$ cat src/rtl/lsu_pkg.sv
// Shared size encodings, FSM states and size helpers for the load/store unit.
package lsu_pkg;

    typedef enum logic [1:0] {
        SZ_B = 2'b00,
        SZ_H = 2'b01,
        SZ_W = 2'b10,
        SZ_D = 2'b11
    } size_e;

    typedef enum logic [2:0] {
        ST_IDLE,
        ST_RD,
        ST_RD_WAIT,
        ST_WR,
        ST_RESP
    } state_e;

    function automatic logic [3:0] size_bytes(input size_e sz);
        case (sz)
            SZ_B:    return 4'd1;
            SZ_H:    return 4'd2;
            SZ_W:    return 4'd4;
            default: return 4'd8;
        endcase
    endfunction

    // Byte-lane data mask of an access of this size, right-justified.
    function automatic logic [63:0] size_mask(input size_e sz);
        case (sz)
            SZ_B:    return 64'h0000_0000_0000_00FF;
            SZ_H:    return 64'h0000_0000_0000_FFFF;
            SZ_W:    return 64'h0000_0000_FFFF_FFFF;
            default: return 64'hFFFF_FFFF_FFFF_FFFF;
        endcase
    endfunction

endpackage

$ cat src/rtl/lsu_lane_align.sv
// Lane steering: load extract + sign/zero extend, and store byte-merge into a doubleword.
// Latency: combinational.
// Backpressure: none, pure datapath.
module lsu_lane_align
    import lsu_pkg::*;
(
    input  logic [2:0]  lane,
    input  size_e       size,
    input  logic        is_signed,
    input  logic [63:0] mem_dat,
    input  logic [63:0] st_dat,
    output logic [63:0] ld_dat,
    output logic [63:0] merged_dat
);

    logic [5:0]  shamt;
    logic [63:0] shifted;
    logic [63:0] mask;

    always_comb begin
        shamt      = {lane, 3'b000};
        shifted    = mem_dat >> shamt;
        mask       = size_mask(size) << shamt;
        merged_dat = (mem_dat & ~mask) | ((st_dat << shamt) & mask);
        case (size)
            SZ_B:    ld_dat = {{56{is_signed & shifted[7]}},  shifted[7:0]};
            SZ_H:    ld_dat = {{48{is_signed & shifted[15]}}, shifted[15:0]};
            SZ_W:    ld_dat = {{32{is_signed & shifted[31]}}, shifted[31:0]};
            default: ld_dat = shifted;
        endcase
    end

endmodule

$ cat src/rtl/load_store_unit.sv
// Single-outstanding load/store initiator to a doubleword synchronous data memory (LSU_ALIGN_CHECK_EN enables misalignment faults).
// Latency accept->resp: fault 1, doubleword store 2, load 3, sub-word store 4 cycles.
// Backpressure: req_ready only in IDLE; requester holds req_valid until accepted.
module load_store_unit
    import lsu_pkg::*;
#(
    parameter logic [63:0] MEM_LIMIT = 64'h4000,
    parameter int          DATA_W    = 64
) (
    input  logic              clk,
    input  logic              rst_n,
    input  logic              req_valid,
    output logic              req_ready,
    input  logic              req_write,
    input  logic [1:0]        req_size,
    input  logic              req_signed,
    input  logic [63:0]       req_addr,
    input  logic [DATA_W-1:0] req_wdata,
    output logic              resp_valid,
    output logic [DATA_W-1:0] resp_rdata,
    output logic              resp_fault,
    output logic [63:0]       mem_address,
    output logic [DATA_W-1:0] mem_write_data,
    output logic              mem_read,
    output logic              mem_write,
    input  logic [DATA_W-1:0] mem_data
);

    state_e      state, state_nxt;
    logic        wr_q, signed_q, fault_q;
    size_e       size_q, size_in;
    logic [2:0]  lane_q;
    logic [63:0] eff_addr, align_mask;
    logic        bad;
    logic        accept;
    logic [63:0] ld_dat, merged_dat;

    always_comb begin
        size_in    = size_e'(req_size);
        align_mask = {60'd0, size_bytes(size_in) - 4'd1};
`ifdef LSU_ALIGN_CHECK_EN
        eff_addr   = req_addr;
        bad        = (req_addr >= MEM_LIMIT) || ((req_addr & align_mask) != 64'd0);
`else
        // Misaligned addresses are rounded down so no access straddles a doubleword.
        eff_addr   = req_addr & ~align_mask;
        bad        = (req_addr >= MEM_LIMIT);
`endif
    end

    assign accept = req_valid && (state == ST_IDLE);

    always_comb begin
        state_nxt  = state;
        req_ready  = 1'b0;
        mem_read   = 1'b0;
        mem_write  = 1'b0;
        resp_valid = 1'b0;
        case (state)
            ST_IDLE: begin
                req_ready = 1'b1;
                if (req_valid) begin
                    if (bad)                               state_nxt = ST_RESP;
                    else if (req_write && size_in == SZ_D) state_nxt = ST_WR;
                    else                                   state_nxt = ST_RD;
                end
            end
            ST_RD: begin
                mem_read  = 1'b1;
                state_nxt = ST_RD_WAIT;
            end
            ST_RD_WAIT: state_nxt = wr_q ? ST_WR : ST_RESP;
            ST_WR: begin
                mem_write = 1'b1;
                state_nxt = ST_RESP;
            end
            ST_RESP: begin
                resp_valid = 1'b1;
                state_nxt  = ST_IDLE;
            end
            default: state_nxt = ST_IDLE;
        endcase
    end

    assign resp_fault = resp_valid & fault_q;

    lsu_lane_align u_lane_align (
        .lane       (lane_q),
        .size       (size_q),
        .is_signed  (signed_q),
        .mem_dat    (mem_data),
        .st_dat     (mem_write_data),
        .ld_dat     (ld_dat),
        .merged_dat (merged_dat)
    );

    // mem_write_data holds the raw store data until the read-back merges into it.
    always_ff @(posedge clk or negedge rst_n) begin
        if (!rst_n) begin
            state          <= ST_IDLE;
            wr_q           <= 1'b0;
            signed_q       <= 1'b0;
            fault_q        <= 1'b0;
            size_q         <= SZ_B;
            lane_q         <= 3'd0;
            mem_address    <= 64'd0;
            mem_write_data <= '0;
            resp_rdata     <= '0;
        end else begin
            state <= state_nxt;
            if (accept) begin
                wr_q           <= req_write;
                signed_q       <= req_signed;
                fault_q        <= bad;
                size_q         <= size_in;
                lane_q         <= eff_addr[2:0];
                mem_address    <= {eff_addr[63:3], 3'b000};
                mem_write_data <= req_wdata;
            end
            if (state == ST_RD_WAIT) begin
                if (wr_q) mem_write_data <= merged_dat;
                else      resp_rdata     <= ld_dat;
            end
        end
    end

endmodule
$ cat config.mk
export PLATFORM = ihp-sg13g2
export DESIGN_NAME = load_store_unit
export DESIGN_NICKNAME = d
export VERILOG_FILES = /design/src/rtl/lsu_pkg.sv /design/src/rtl/lsu_lane_align.sv /design/src/rtl/load_store_unit.sv
export SDC_FILE = /design/constraint.sdc
export NUM_CORES = 1
export LEC_CHECK = 0
export ABC_CLOCK_PERIOD_IN_PS = 1600
export BUFFER_PORTS_ARGS = -buffer_cell sg13g2_buf_2
export CORE_MARGIN = 20
export CORE_UTILIZATION = 35
export DETAILED_ROUTE_END_ITERATION = 12
export SLEW_MARGIN = 20
export SYNTH_ARGS = -nofsm -noshare
export SYNTH_HDL_FRONTEND = slang
export SYNTH_SLANG_ARGS = --single-unit
$ cat constraint.sdc
create_clock -name clk -period 1.6 [get_ports clk]
set_input_delay 0.08 -clock clk [delete_from_list [all_inputs] [get_ports clk]]
set_output_delay 0.08 -clock clk [all_outputs]
set_load 0.05 [all_outputs]
==> Word-level counts from Yosys, hierarchy flattened <==
Index checks and enable logic that the tools add are counted.
{ "totals": {"reg_bits": 200, "inputBits": 199, "output_inout_bits": 197, "word_cells": 56} }
{ "classes": {"addsub": 1, "order_cmp": 1, "eq_ne": 10, "shifts": 3, "muxes": 15, "bitwise_logic": 11, "n_reduce_logical": 6} }
{ "ops": {"columns": ["operator", "count"], "rows": [
  ["64-bit one-hot mux with 3 select lines", 2],
  ["64-bit AND", 3],
  ["64-bit 2-to-1 mux", 3],
  ["64-bit by 6-bit << shifter with 64-bit output", 2],
  ["64-bit by 15-bit >= comparator with 1-bit output (second input constant)", 1],
  ["4-bit inverter with 64-bit output", 1],
  ["64-bit inverter", 1],
  ["64-bit OR", 1],
  ["64-bit by 6-bit right shift with 64-bit output", 1],
  ["3-bit one-hot mux with 4 select lines", 1],
  ["4-bit one-hot mux with 3 select lines", 1],
  ["3-bit 2-to-1 mux", 3],
  ["2-bit equality test (second input constant)", 3],
  ["3-bit by 2-bit equality test with 1-bit output (second input constant)", 2],
  ["1-bit AND", 4],
  ["2-bit by 1-bit equality test with 1-bit output (second input constant)", 2],
  ["2-bit logical NOT", 2],
  ["1-bit 2-to-1 mux", 4],
  ["4-bit by 1-bit subtractor with 4-bit output (second input constant)", 1],
  ["3-bit by 1-bit equality test with 1-bit output (second input constant)", 1],
  ["3-bit equality test (second input constant)", 1],
  ["3-bit logical NOT", 1],
  ["1-bit logical AND", 2],
  ["2-bit 2-to-1 mux", 1],
  ["3 further kinds", 3]
]} }

==> Longest topological paths before layout <==
Gate-level depths: netlist of run 1.
{ "logic_depth": {"ltp_word": 8, "ltp_mapped": 10, "depth_no_buf": 5} }

==> By module <==
From an unflattened synthesis of run 1, not the netlist that was laid out.
{ "unflattened": {"hier_cells": 1162, "hier_area_um2": 23293.1} }
{ "by_module_without_submodules": {"columns": ["mod", "n_inst", "cells_per_inst", "area_per_inst_um2"], "rows": [
  ["load_store_unit", 1, 547, 15520.4],
  ["lsu_lane_align", 1, 615, 7772.7]
]} }

==> Least setup slack after synthesis of run 1 <==
OpenSTA, ideal clock, no wires.
{ "synth_timing": {"kind": "register to register", "startpoint": "reg state[0]", "endpoint": "reg mem_address[11]", "setup_time_ps": 123, "t_arrival_ps": 1299, "path_slack_ps": 178, "stages_incl_launch_ff": 9, "path_buffers": 5, "path_cell_list": "dfrbpq_1 -> buf_2 -> nor3_2 -> and2_1 -> buf_2 -> buf_8 -> buf_8 -> buf_4 -> mux2_1"} }
{ "synth_via": {"elab_chain_len": 2} }
{ "synth_rtl": {"columns": ["element", "line", "rtl"], "rows": [
  ["start: declaration", "load_store_unit.sv:29", "state_e state, state_nxt;"],
  ["start signal: assignment", "load_store_unit.sv:110", "state <= state_nxt;"],
  ["3-bit logical NOT", "load_store_unit.sv:51", "assign accept = req_valid && (state == ST_IDLE);"],
  ["1-bit logical AND", "load_store_unit.sv:51", null],
  ["end signal: assignment", "load_store_unit.sv:117", "mem_address <= {eff_addr[63:3], 3'b000};"],
  ["end: declaration", "load_store_unit.sv:22", "output logic [63:0] mem_address,"]
]} }
No other way between the ends.
A chain may end at the register's enable or synchronous reset.

==> Final worst setup path of run 1 <==
{ "layout_timing": {"startpoint": "in req_addr[14]", "endpoint": "reg state[1]"} }
{ "layout_via": {"elab_chain_len": 4} }
{ "layout_rtl": {"columns": ["element", "line", "rtl"], "rows": [
  ["start: declaration", "load_store_unit.sv:17", "input logic [63:0] req_addr,"],
  ["64-bit by 15-bit >= comparator with 1-bit output", "load_store_unit.sv:47", "bad = (req_addr >= MEM_LIMIT);"],
  ["3-bit 2-to-1 mux", "load_store_unit.sv:63", "if (bad) state_nxt = ST_RESP;"],
  ["3-bit 2-to-1 mux", "load_store_unit.sv:62", "if (req_valid) begin"],
  ["3-bit one-hot mux with 4 select lines", "load_store_unit.sv:59", "case (state)"]
]} }
No other way between the ends. The select of a mux whose other input is x is not followed.

==> results.md, run 1 <==
- Top-Level Pins: 396
- Drc violations: 0
- Period utilization: between 90% and 100%
- Pins over their fanout limit: 1
- Share of layout cells above drive strength 1: 26.5%
- GRT overflow: 0
- Setup Skew: 8.83 ps
- Diode count: 0
- Post-Route WL: 86,500 um
- Antenna violations before repair: 0
- Largest net degree at the start of global routing: 17
- Antenna Nets Post-Route: 0
- CTS H-tree depth: 5
- Synth Warn #: 1
- Worst setup EP type: flop
- Max_cap viols: 0
- CP max FO: 4
- Chip width: 296 um
- DR vias/cell: roughly 6.9
- Final Hold Fails: 0
- Critical path startpoint category: input pin
- CTS max path bufs: 3
- Most common cell after layout, fill and taps aside: buf_2
- Cell area after synthesis: approximately 23,000 um^2
- Most frequent cells in the layout: buf_2, dfrbpq_1, mux2_1, buf_1, dlygate4sd3_1
- WP data arrival: around 1800 ps
- Skew-Pair Late Insertion Delay: approximately 390 ps
- Tightest Pin Transition: about 410 ps
- TritonCTS buffer count: 49
- PortBufs: about 390
- Vias: approximately 14,000
- Design Power: ~0.028 W
- Cells after Synth: 1,293
- Clock transition at the registers of the reported paths: roughly 30 ps
- Minimum clock period: approximately 1600 ps
- CTS tree: built
- Detail Placement HPWL: ~69,000 um
- Peak VDD IR: about 16 mV
- Core ar.: 64,800 um^2
- GP Congestion: 0.639
- Leak: roughly 2300 nW
- Routed WL per cell: ~43 um
- # Taps: 0
- Height of the die: 296 um
- Setup CP Type: input pin to flop
- Max Fclk: roughly 0.64 GHz
- Cell Rows: 67
- NumNets Final: roughly 2,200
- Initial drt markers: between 1,000 and 1,500
- Count of different cell masters after synthesis: 30
- Total iterations of the first detailed-routing run: 4
- Final setup viols: 0
- CTS root buffer: buf_8
- Slew Limit Fails: 0
- Area growth from synthesis to layout: 38.1%
- Syn Area/Cell: between 15 and 20 um^2
- Die Area: just under 90,000 um^2
- Max-slew headroom: 83.8%
- Vias in the first global route: 13,900
- Initial Util: between 30% and 40%
- Worst min-delay path category: input pin to asynchronous set/reset pin
- First-pass GRT wire length: between 100,000 and 150,000 um
- Design area: between 30,000 and 40,000 um^2
- Placed cell area: roughly 27,000 um^2
- Sequential share of the synthesized area: between 40% and 50%
- P per Cell Area: slightly below 900 nW/um^2
- Status: finished with violations
- Failing checks: max-fanout violations
- Seq cells post-synth: 200
- Total track usage: between 10% and 20%
- Critical Path RT: about 1900 ps
- Sink Count: 200
[timing repair]
action	in CTS	in global routing
hold buffers	161	4
setup buffers	0	2
gates resized for setup	0	18
endpoints found under the hold margin	132	3
endpoints found under the setup margin	0	40
[Yosys cell counts, drive strengths merged]
| cell type | number | area share, % |
|---|---|---|
| tielo | 1 | 0.032 |
| and3 | 1 | 0.055 |
| a21oi | 66 | 2.7 |
| nor2 | 75 | 2.4 |
| inv | 72 | 1.7 |
| mux4 | 40 | 6.6 |
| o21ai | 96 | 3.8 |
| nand4 | 3 | 0.14 |
| nand2b | 27 | 1.1 |
| a21o | 13 | 0.72 |
| buf | 127 | 5.9 |
| and2 | 38 | 1.5 |
| nand3b | 12 | 0.66 |
| nor3 | 9 | 0.42 |
| nor2b | 24 | 0.95 |
| nand3 | 23 | 0.91 |
| a221oi | 52 | 3.3 |
| mux2 | 199 | 16 |
| a22oi | 109 | 5.1 |
| dfrbpq | 200 | 43 |
| or2 | 3 | 0.12 |
| nand2 | 84 | 2.7 |
| nor4 | 19 | 0.90 |
[path summary, 6_finish.rpt]
| kind | start | to | slack [ps] | cells past startpoint |
|---|---|---|---|---|
| min reg2reg | resp_rdata[0] | resp_rdata[0] | 290 | 2 |
| max | req_addr[14] | state[1] | 30 | 9 |
| min in group clk | req_wdata[39] | mem_write_data[39] | 10 | 4 |
| max reg2reg | lane_q[0] | resp_rdata[53] | 90 | 9 |
| min | rst_n | mem_address[3] | 10 | 1 |
| max in group asynchronous | rst_n | resp_rdata[28] | 1020 | 4 |
[stage by stage]
step           cells  setup WS, ps  util, %  hold WS, ps  TNS, ps
6_report        2032          29.9     49.0         9.77        0
4_1_cts         2026          7.65     48.7        0.397        0
3_3_place_gp    1808          67.0     42.3          257        0
5_1_grt         2032         -13.3     49.0         2.29    -13.3
3_5_place_dp    1808          52.6     42.3          258        0
2_1_floorplan   1295           178        -          176        0
[final cells by class]
type / instances / area (um^2)
clock buffer: 49 / 1500
inverter: 72 / 392
clock inverter: 8 / 43.5
multi-input combinational: 893 / 11500
tie: 3 / 21.8
sequential: 200 / 9800
fill: 3634 / 33000
timing repair buffer: 807 / 8450
[cell families after synthesis]
| kind of cell | Yosys count | synth area share, % |
|---|---|---|
| AO/OA/AOI/OAI | 336 | 15.6 |
| buffers and inverters | 199 | 7.61 |
| flip-flops | 200 | 42.6 |
| multiplexers | 239 | 22.3 |
| other | 1 | 0.0316 |
| AND/OR/NAND/NOR | 318 | 11.8 |
[layer usage]
metal / up-vias / routed length, um / GRT usage [%] / share of wire, %
Metal1: 6380 / - / - / -
Metal2: 6689 / 38800 / 28.4 / 45
Metal3: 841 / 40000 / 20.6 / 46
Metal4: 24 / 7520 / 1.74 / 8.7
Metal5: - / 141 / 0.00388 / 0.16
[critical path, stage by stage]
cell           delay [ps]
dlygate4sd3_1         370
buf_2                 100
nor4_1                210
nand3_1               190
nor4_2                190
buf_2                 150
nand4_1               100
dlygate4sd3_1         400
o21ai_1                40
[state kept, by name, indices dropped and copies added, names as in the netlist]
signal	flops
mem_write_data	64
resp_rdata	64
mem_address	61
lane_q	3
state	3
size_q	2
fault_q	1
signed_q	1
wr_q	1
[report_power, final]
part	internal, W	switching, W
sequential	0.00898	0.00139
combinational	0.00533	0.00772
clock	0.00299	0.00161
(Power assumes the default switching activity.)
==> run 2: changes to the inputs <==
--- a/config.mk
+++ b/config.mk
@@ -6,11 +6,12 @@
 export NUM_CORES = 1
 export LEC_CHECK = 0
 export ABC_CLOCK_PERIOD_IN_PS = 1600
-export BUFFER_PORTS_ARGS = -buffer_cell sg13g2_buf_2
+export BUFFER_PORTS_ARGS = -buffer_cell sg13g2_buf_1
 export CORE_MARGIN = 20
 export CORE_UTILIZATION = 35
 export DETAILED_ROUTE_END_ITERATION = 12
 export SLEW_MARGIN = 20
 export SYNTH_ARGS = -nofsm -noshare
 export SYNTH_HDL_FRONTEND = slang
+export SYNTH_HIERARCHICAL = 1
 export SYNTH_SLANG_ARGS = --single-unit
==> run 2 against run 1 <==
  * The flow still finishes with violations (max-fanout violations)
  * Utilization is 2.4 points lower
  * Synthesized area rose by 1.3%
  * Count of clock-buffer cells in the layout did not move
  * Final cell count decreased by 8.4%
  * Design area shrank 4.2%
  * Sequential power decreased by 26%
  * Clock power is 0.9% lower
  * Synthesized cell count fell by 10%
  * Wire length fell by 10%
  * Critical endpoint is now resp_rdata[16]
==> results.md, run 2 <==
- Largest net degree at the start of global routing: 17
- Slowest CP cell: a221oi_1
- Max-slew headroom: a little over four fifths
- Largest registers: mem_write_data x64, resp_rdata x64, mem_address x61
- Worst path cell trace: buf_8 > nor2b_2 > a22oi_1 > a221oi_1 > buf_1 > buf_1 > a21oi_2 > buf_1 > o21ai_1 > mux2_1
- Placed cell area: 26,800 um^2
- CTS H-tree depth: 5
- Seq cells post-synth: 200
- Simple-gate share of the synthesized area: under 10%
- Final Util: between 40 and 50%
- RR Endpoint: resp_rdata[16]
- Most common flop cell mapped by yosys: dfrbpq_1
- Chip width: 298 um
- Worst min-delay path category: input pin to flop
- Syn Area/Cell: about 20 um^2
- CTS tree: built
- GRT overflow: 0
- Antenna violations before repair: 0
- Status: finished with violations
- Design area: about 30,000 um^2
- Detail Placement HPWL: approximately 63,000 um
- Top-Level Pins: between 300 and 400
- Share of layout cells above drive strength 1: 7.63%
- Routed WL per cell: 41.7 um
- Diode count: 0
- Register area: 9800 um^2
- Critical path startpoint category: flop
- Sink Count: 200
- Cell Rows: 67
- Worst setup EP type: flop
- CTS root buffer: buf_8
- DR vias/cell: between 6 and 7
- Area growth from synthesis to layout: 30.6%
- Clock transition at the registers of the reported paths: roughly 30 ps
- Peak VDD IR: about 12 mV
- Tightest Pin Transition: about 400 ps
- Multi-input logic area: 12,100 um^2
- Final setup viols: 0
- Minimum clock period: roughly 1500 ps
- Hold_sp: req_wdata[26]
- CP max FO: 8
- Vias in the first global route: between 10,000 and 15,000
- Largest area contributor in the netlist: dfrbpq_1
- Post-Route WL: about 78,000 um
- Count of different cell masters after synthesis: 35
- Most instantiated cells after synthesis: mux2_1, dfrbpq_1, nand2_1, a21oi_1, o21ai_1
- Most frequent cells in the layout: buf_1, mux2_1, dfrbpq_1, dlygate4sd3_1, nand2_1
- Compound-Gate Fraction of Synth Area: under 10%
- Mux cell area share after synthesis: 34.2%
- Ranking of synthesized cells by area: dfrbpq_1, mux2_1, mux4_1, a21oi_1, o21ai_1
- Height of the die: 298 um
- R2R Setup Slk: 60 ps
- Largest family of logic cells by synthesized area: multiplexers
- NumNets Final: between 2,000 and 2,500
- Final Hold Fails: 0
- Sequential share of the synthesized area: between 40% and 50%
- Failing checks: max-fanout violations
- Skew-Pair Late Insertion Delay: 390 ps
- WP data arrival: 1810 ps
- WL Metal3: 34,400 um
- WL Metal4: about 6000 um
- First-pass GRT wire length: 109,000 um
- Die Area: 88,800 um^2
- Post-layout worst setup margin: ~60 ps
- TritonCTS buffer count: approximately 50
- Most frequent CP cell: buf_1
- Post-synthesis xor/xnor area fraction: 0%
- Cells after Synth: around 1,200
- Pins over their fanout limit: 1
- Setup Skew: between 10 and 15 ps
- Critical R2R Launch: lane_q[0]
- Place WS: -14.3 ps
- Design Power: about 0.017 W
- Most common cell after layout, fill and taps aside: buf_1
- CTS max path bufs: 3
- Cell area after synthesis: 23,300 um^2
- Antenna Nets Post-Route: 0
- Slowest stage delay, CP: between 200 and 300 ps
- Max Fclk: roughly 0.65 GHz
- Worst min-delay path endpoint: mem_write_data[26]
- Initial Util: about 36%
- P per Cell Area: ~540 nW/um^2
- Post-synth top area share: approximately 42%
- # Taps: 0
- Top Layer Used: Metal5
- Leak: roughly 2400 nW
- Initial drt markers: 1,186
- R2R depth: 10
- Slew Limit Fails: 0
- Total track usage: 11.1%
- PortBufs: 392
- Layout fillers: around 3,700
- Setup CP Type: flop to flop
- Max_cap viols: 0
- Drc violations: 0
- Routed length on Metal2: between 30,000 and 40,000 um
- Most common cell in the netlist: mux2_1
- Period utilization: 96.3%
- Total iterations of the first detailed-routing run: 5
- Vias: around 13,000
- Hold depth: 3
- Critical Path RT: 1870 ps
- Core ar.: 65,300 um^2
- GP Congestion: between 0.5 and 0.6
- Synth Warn #: 4
## run 2: kinds of logic after synthesis
family	Yosys count
multiplexers	387
buffers and inverters	115
AND/OR/NAND/NOR	242
other	1
flip-flops	200
AO/OA/AOI/OAI	217
## run 2: worst max path at each step
| stage | slack [ps] | startpoint | endpoint |
|---|---|---|---|
| finish | 60 | lane_q[0] | resp_rdata[16] |
| global placement | 30 | lane_q[1] | resp_rdata[26] |
| CTS | 0.3 | lane_q[0] | resp_rdata[40] |
| global route | -10 | lane_q[0] | resp_rdata[43] |
| floorplan | 250 | lane_q[0] | resp_rdata[23] |
| detailed placement | -10 | lane_q[1] | resp_rdata[25] |
## run 2: critical path, delay by kind of cell (launching register included)
family / cells / cell delay (ps)
AND/OR/NAND/NOR: 1 / 110
buffers and inverters: 4 / 470
flip-flops: 1 / 240
AO/OA/AOI/OAI: 4 / 490
multiplexers: 1 / 120
## run 2: final cells by class
type	count	share of cell area, %
Clock buffer	49	4.94
Timing Repair Buffer	748	22.6
Tie cell	3	0.0716
Multi-Input combinational cell	846	39.9
Clock inverter	8	0.143
Inverter	8	0.143
Sequential cell	200	32.2
## run 2: routing by layer
| metal | vias to the layer above | global-route usage (%) |
|---|---|---|
| Metal3 | 747 | 17.5 |
| Metal5 | - | 0.0962 |
| Metal4 | 43 | 1.17 |
| Metal1 | 5875 | - |
| Metal2 | 6094 | 26.8 |
## run 2: where the power goes
group | internal (W) | switching (W)
Sequential | 0.00728 | 0.000398
Clock | 0.00299 | 0.00157
Combinational | 0.00177 | 0.00252
## run 2: through the flow
step | TNS (ps) | hold WS [ps] | cells
after floorplan | 0 | 177 | 1164
after global placement | 0 | 270 | 1679
after detailed placement | -19.9 | 271 | 1679
after CTS | 0 | 6.01 | 1856
after global routing | -20.2 | 8.09 | 1862
final | 0 | 24.6 | 1862
## run 2: what timing repair did
action | 4_1_cts | 5_1_grt
setup endpoints to repair | 4 | 81
hold buffers | 120 | 0
endpoints found under the hold margin | 121 | 0
setup buffers | 0 | 6
resized for setup | 1 | 16
pin swaps | 0 | 2
==> run 3: changes to the inputs <==
==> constraint.sdc (replaced) <==
create_clock -name clk -period 1.6 [get_ports clk]
set_input_delay 0.32 -clock clk [delete_from_list [all_inputs] [get_ports clk]]
set_output_delay 0.32 -clock clk [all_outputs]
set_load 0.05 [all_outputs]
==> run 3 against run 2 <==
  * The flow still finishes with violations (max-fanout violations)
  * Die area unchanged
  * Sequential share of layout area grew 1.8 points
  * Flip-flop and latch count did not move
  * Worst hold slack better by 100 ps
  * Clock skew barely moved
  * First-iteration DRC count fell by 11%
  * Total power is 0.36% lower
  * Clock power rose by 1%
  * Combinational power shrank 2%
  * Sequential power is essentially flat
  * Maximum frequency decreased by 0.11%
  * Critical path type unchanged
  * Largest power group unchanged
  * Highest routed layer unchanged
==> results.md, run 3 (synthesized netlist as in run 2, its figures left out) <==
- Minimum clock period: about 1500 ps
- CTS max path bufs: 3
- Max_cap viols: 0
- Area growth from synthesis to layout: 23.6%
- Pins over their fanout limit: 1
- CP max FO: 8
- Skew-Pair Late Insertion Delay: ~380 ps
- Vias in the first global route: 12,100
- Final Hold Slack: about 130 ps
- WL Metal4: around 3700 um
- Detail Placement HPWL: approximately 63,000 um
- RSZ-0062 raised after global routing: yes
- TNS Setup: 0 ps
- Worst setup EP type: flop
- Total track usage: a little over a tenth
- Antenna violations before repair: 0
- Most common cell after layout, fill and taps aside: buf_1
- Tightest Pin Transition: around 430 ps
- Most frequent cells in the layout: buf_1, mux2_1, dfrbpq_1, nand2_1, a21oi_1
- WP data arrival: ~1800 ps
- Total iterations of the first detailed-routing run: 5
- Max Fclk: roughly 0.65 GHz
- TritonCTS buffer count: 49
- GRT overflow: 0
- Initial Util: 35.7%
- Failing checks: max-fanout violations
- Antenna Nets Post-Route: 0
- Largest net degree at the start of global routing: 17
- Final setup viols: 0
- Final Hold Fails: 0
- Core ar.: 65,300 um^2
- Clock transition at the registers of the reported paths: around 40 ps
- Post-Route WL: approximately 75,000 um
- PortBufs: between 300 and 400
- Top Layer Used: Metal5
- Chip width: a little under 300 um
- Setup CP Type: flop to flop
- Top-Level Pins: between 300 and 400
- Placed cell area: roughly 27,000 um^2
- # Taps: 0
- Period utilization: 96.4%
- Slowest CP cell: mux4_1
- Drc violations: 0
- Initial drt markers: ~1,100
- Worst path cell trace: buf_4 > buf_1 > buf_1 > mux4_1 > and2_1 > a21oi_1 > a21oi_1 > mux2_1
- Routed WL per cell: 42.9 um
- Max-slew headroom: slightly above 80%
- Share of layout cells above drive strength 1: approximately 9%
- CTS H-tree depth: 5
- Cts hold-fix bufs: 0
- Vias: around 12,000
- Routed length on Metal2: 36,900 um
- Die Area: between 80,000 and 90,000 um^2
- Place WS: -166 ps
- GP Congestion: around 0.6
- Sink Count: 200
- Slowest stage delay, CP: between 200 and 300 ps
- Slew Limit Fails: 0
- First-pass GRT wire length: 105,000 um
- Height of the die: between 200 and 300 um
- CTS root buffer: buf_8
- P per Cell Area: about 570 nW/um^2
- Post-layout worst setup margin: 58.3 ps
- Critical path startpoint category: flop
- Leak: 2470 nW
- CTS tree: built
- Worst min-delay path category: input pin to flop
- WL Metal3: 34,100 um
- Cell Rows: 67
- Critical Path RT: between 1500 and 2000 ps
- Largest registers: mem_write_data x64, resp_rdata x64, mem_address x61
- Design area: ~29,000 um^2
- Peak VDD IR: approximately 13 mV
- NumNets Final: slightly below 2,000
- Diode count: 0
- Status: finished with violations
- DR vias/cell: around 6.8
- Setup Skew: 12.0 ps
==> run 3: changes by cell type in the layout (fill, tap and decap cells not counted), sizes merged <==
cell,delta
buf,+3
dlygate4sd3,-120
==> run 3: worst paths after layout <==
kind                                      end  cells after the start  slack [ps]    startpoint
min                           mem_address[11]                      2         130  req_addr[11]
min reg2reg                           fault_q                      2         290       fault_q
max in group asynchronous      resp_rdata[33]                      4         590         rst_n
min in group asynchronous  mem_write_data[26]                      2         580         rst_n
max reg2reg                mem_write_data[63]                      8          60     lane_q[1]
max                        mem_write_data[63]                      8          60     lane_q[1]
==> run 3: final cells by class <==
class	instances	area, um^2
fill	3859	36500
multi-input combinational	846	12100
sequential	200	9800
timing repair buffer	631	5230
clock buffer	49	1500
clock inverter	8	43.5
inverter	8	43.5
tie	3	21.8
==> run 3: critical path, delay by kind of cell, from the launching register on <==
family / cells / cell delay [ps]
flops: 1 / 220
simple gates: 1 / 80
compound gates: 2 / 170
buf+inv: 3 / 550
mux: 2 / 400
==> run 3: per-stage QoR <==
stage	utilization (%)	total power [W]	cells
after global routing	44.1	0.0170	1745
final	44.1	0.0165	1745
after global placement	41.5	0.0118	1683
after detailed placement	41.6	0.0118	1685
after CTS	43.9	0.0164	1743
after floorplan	-	0.0104	1164
==> run 3: power by group <==
part	total, W	internal (W)	switching [W]
Sequential	0.00767	0.00728	0.000389
Combinational	0.00419	0.00170	0.00249
Clock	0.00461	0.00299	0.00162
Total	0.0165	0.0120	0.00450
==> run 3: repair_timing <==
action | 4_1_cts | 5_1_grt
pin swaps | 1 | 3
resized for setup | 1 | 20
endpoints found under the hold margin | 0 | 0
setup buffers | 1 | 2
endpoints found under the setup margin | 9 | 70
==> run 3: metal layers <==
metal,track usage [%],up-vias
Metal3,17.6,542
Metal1,-,5633
Metal4,0.534,11
Metal2,25.7,5717
Metal5,0,-
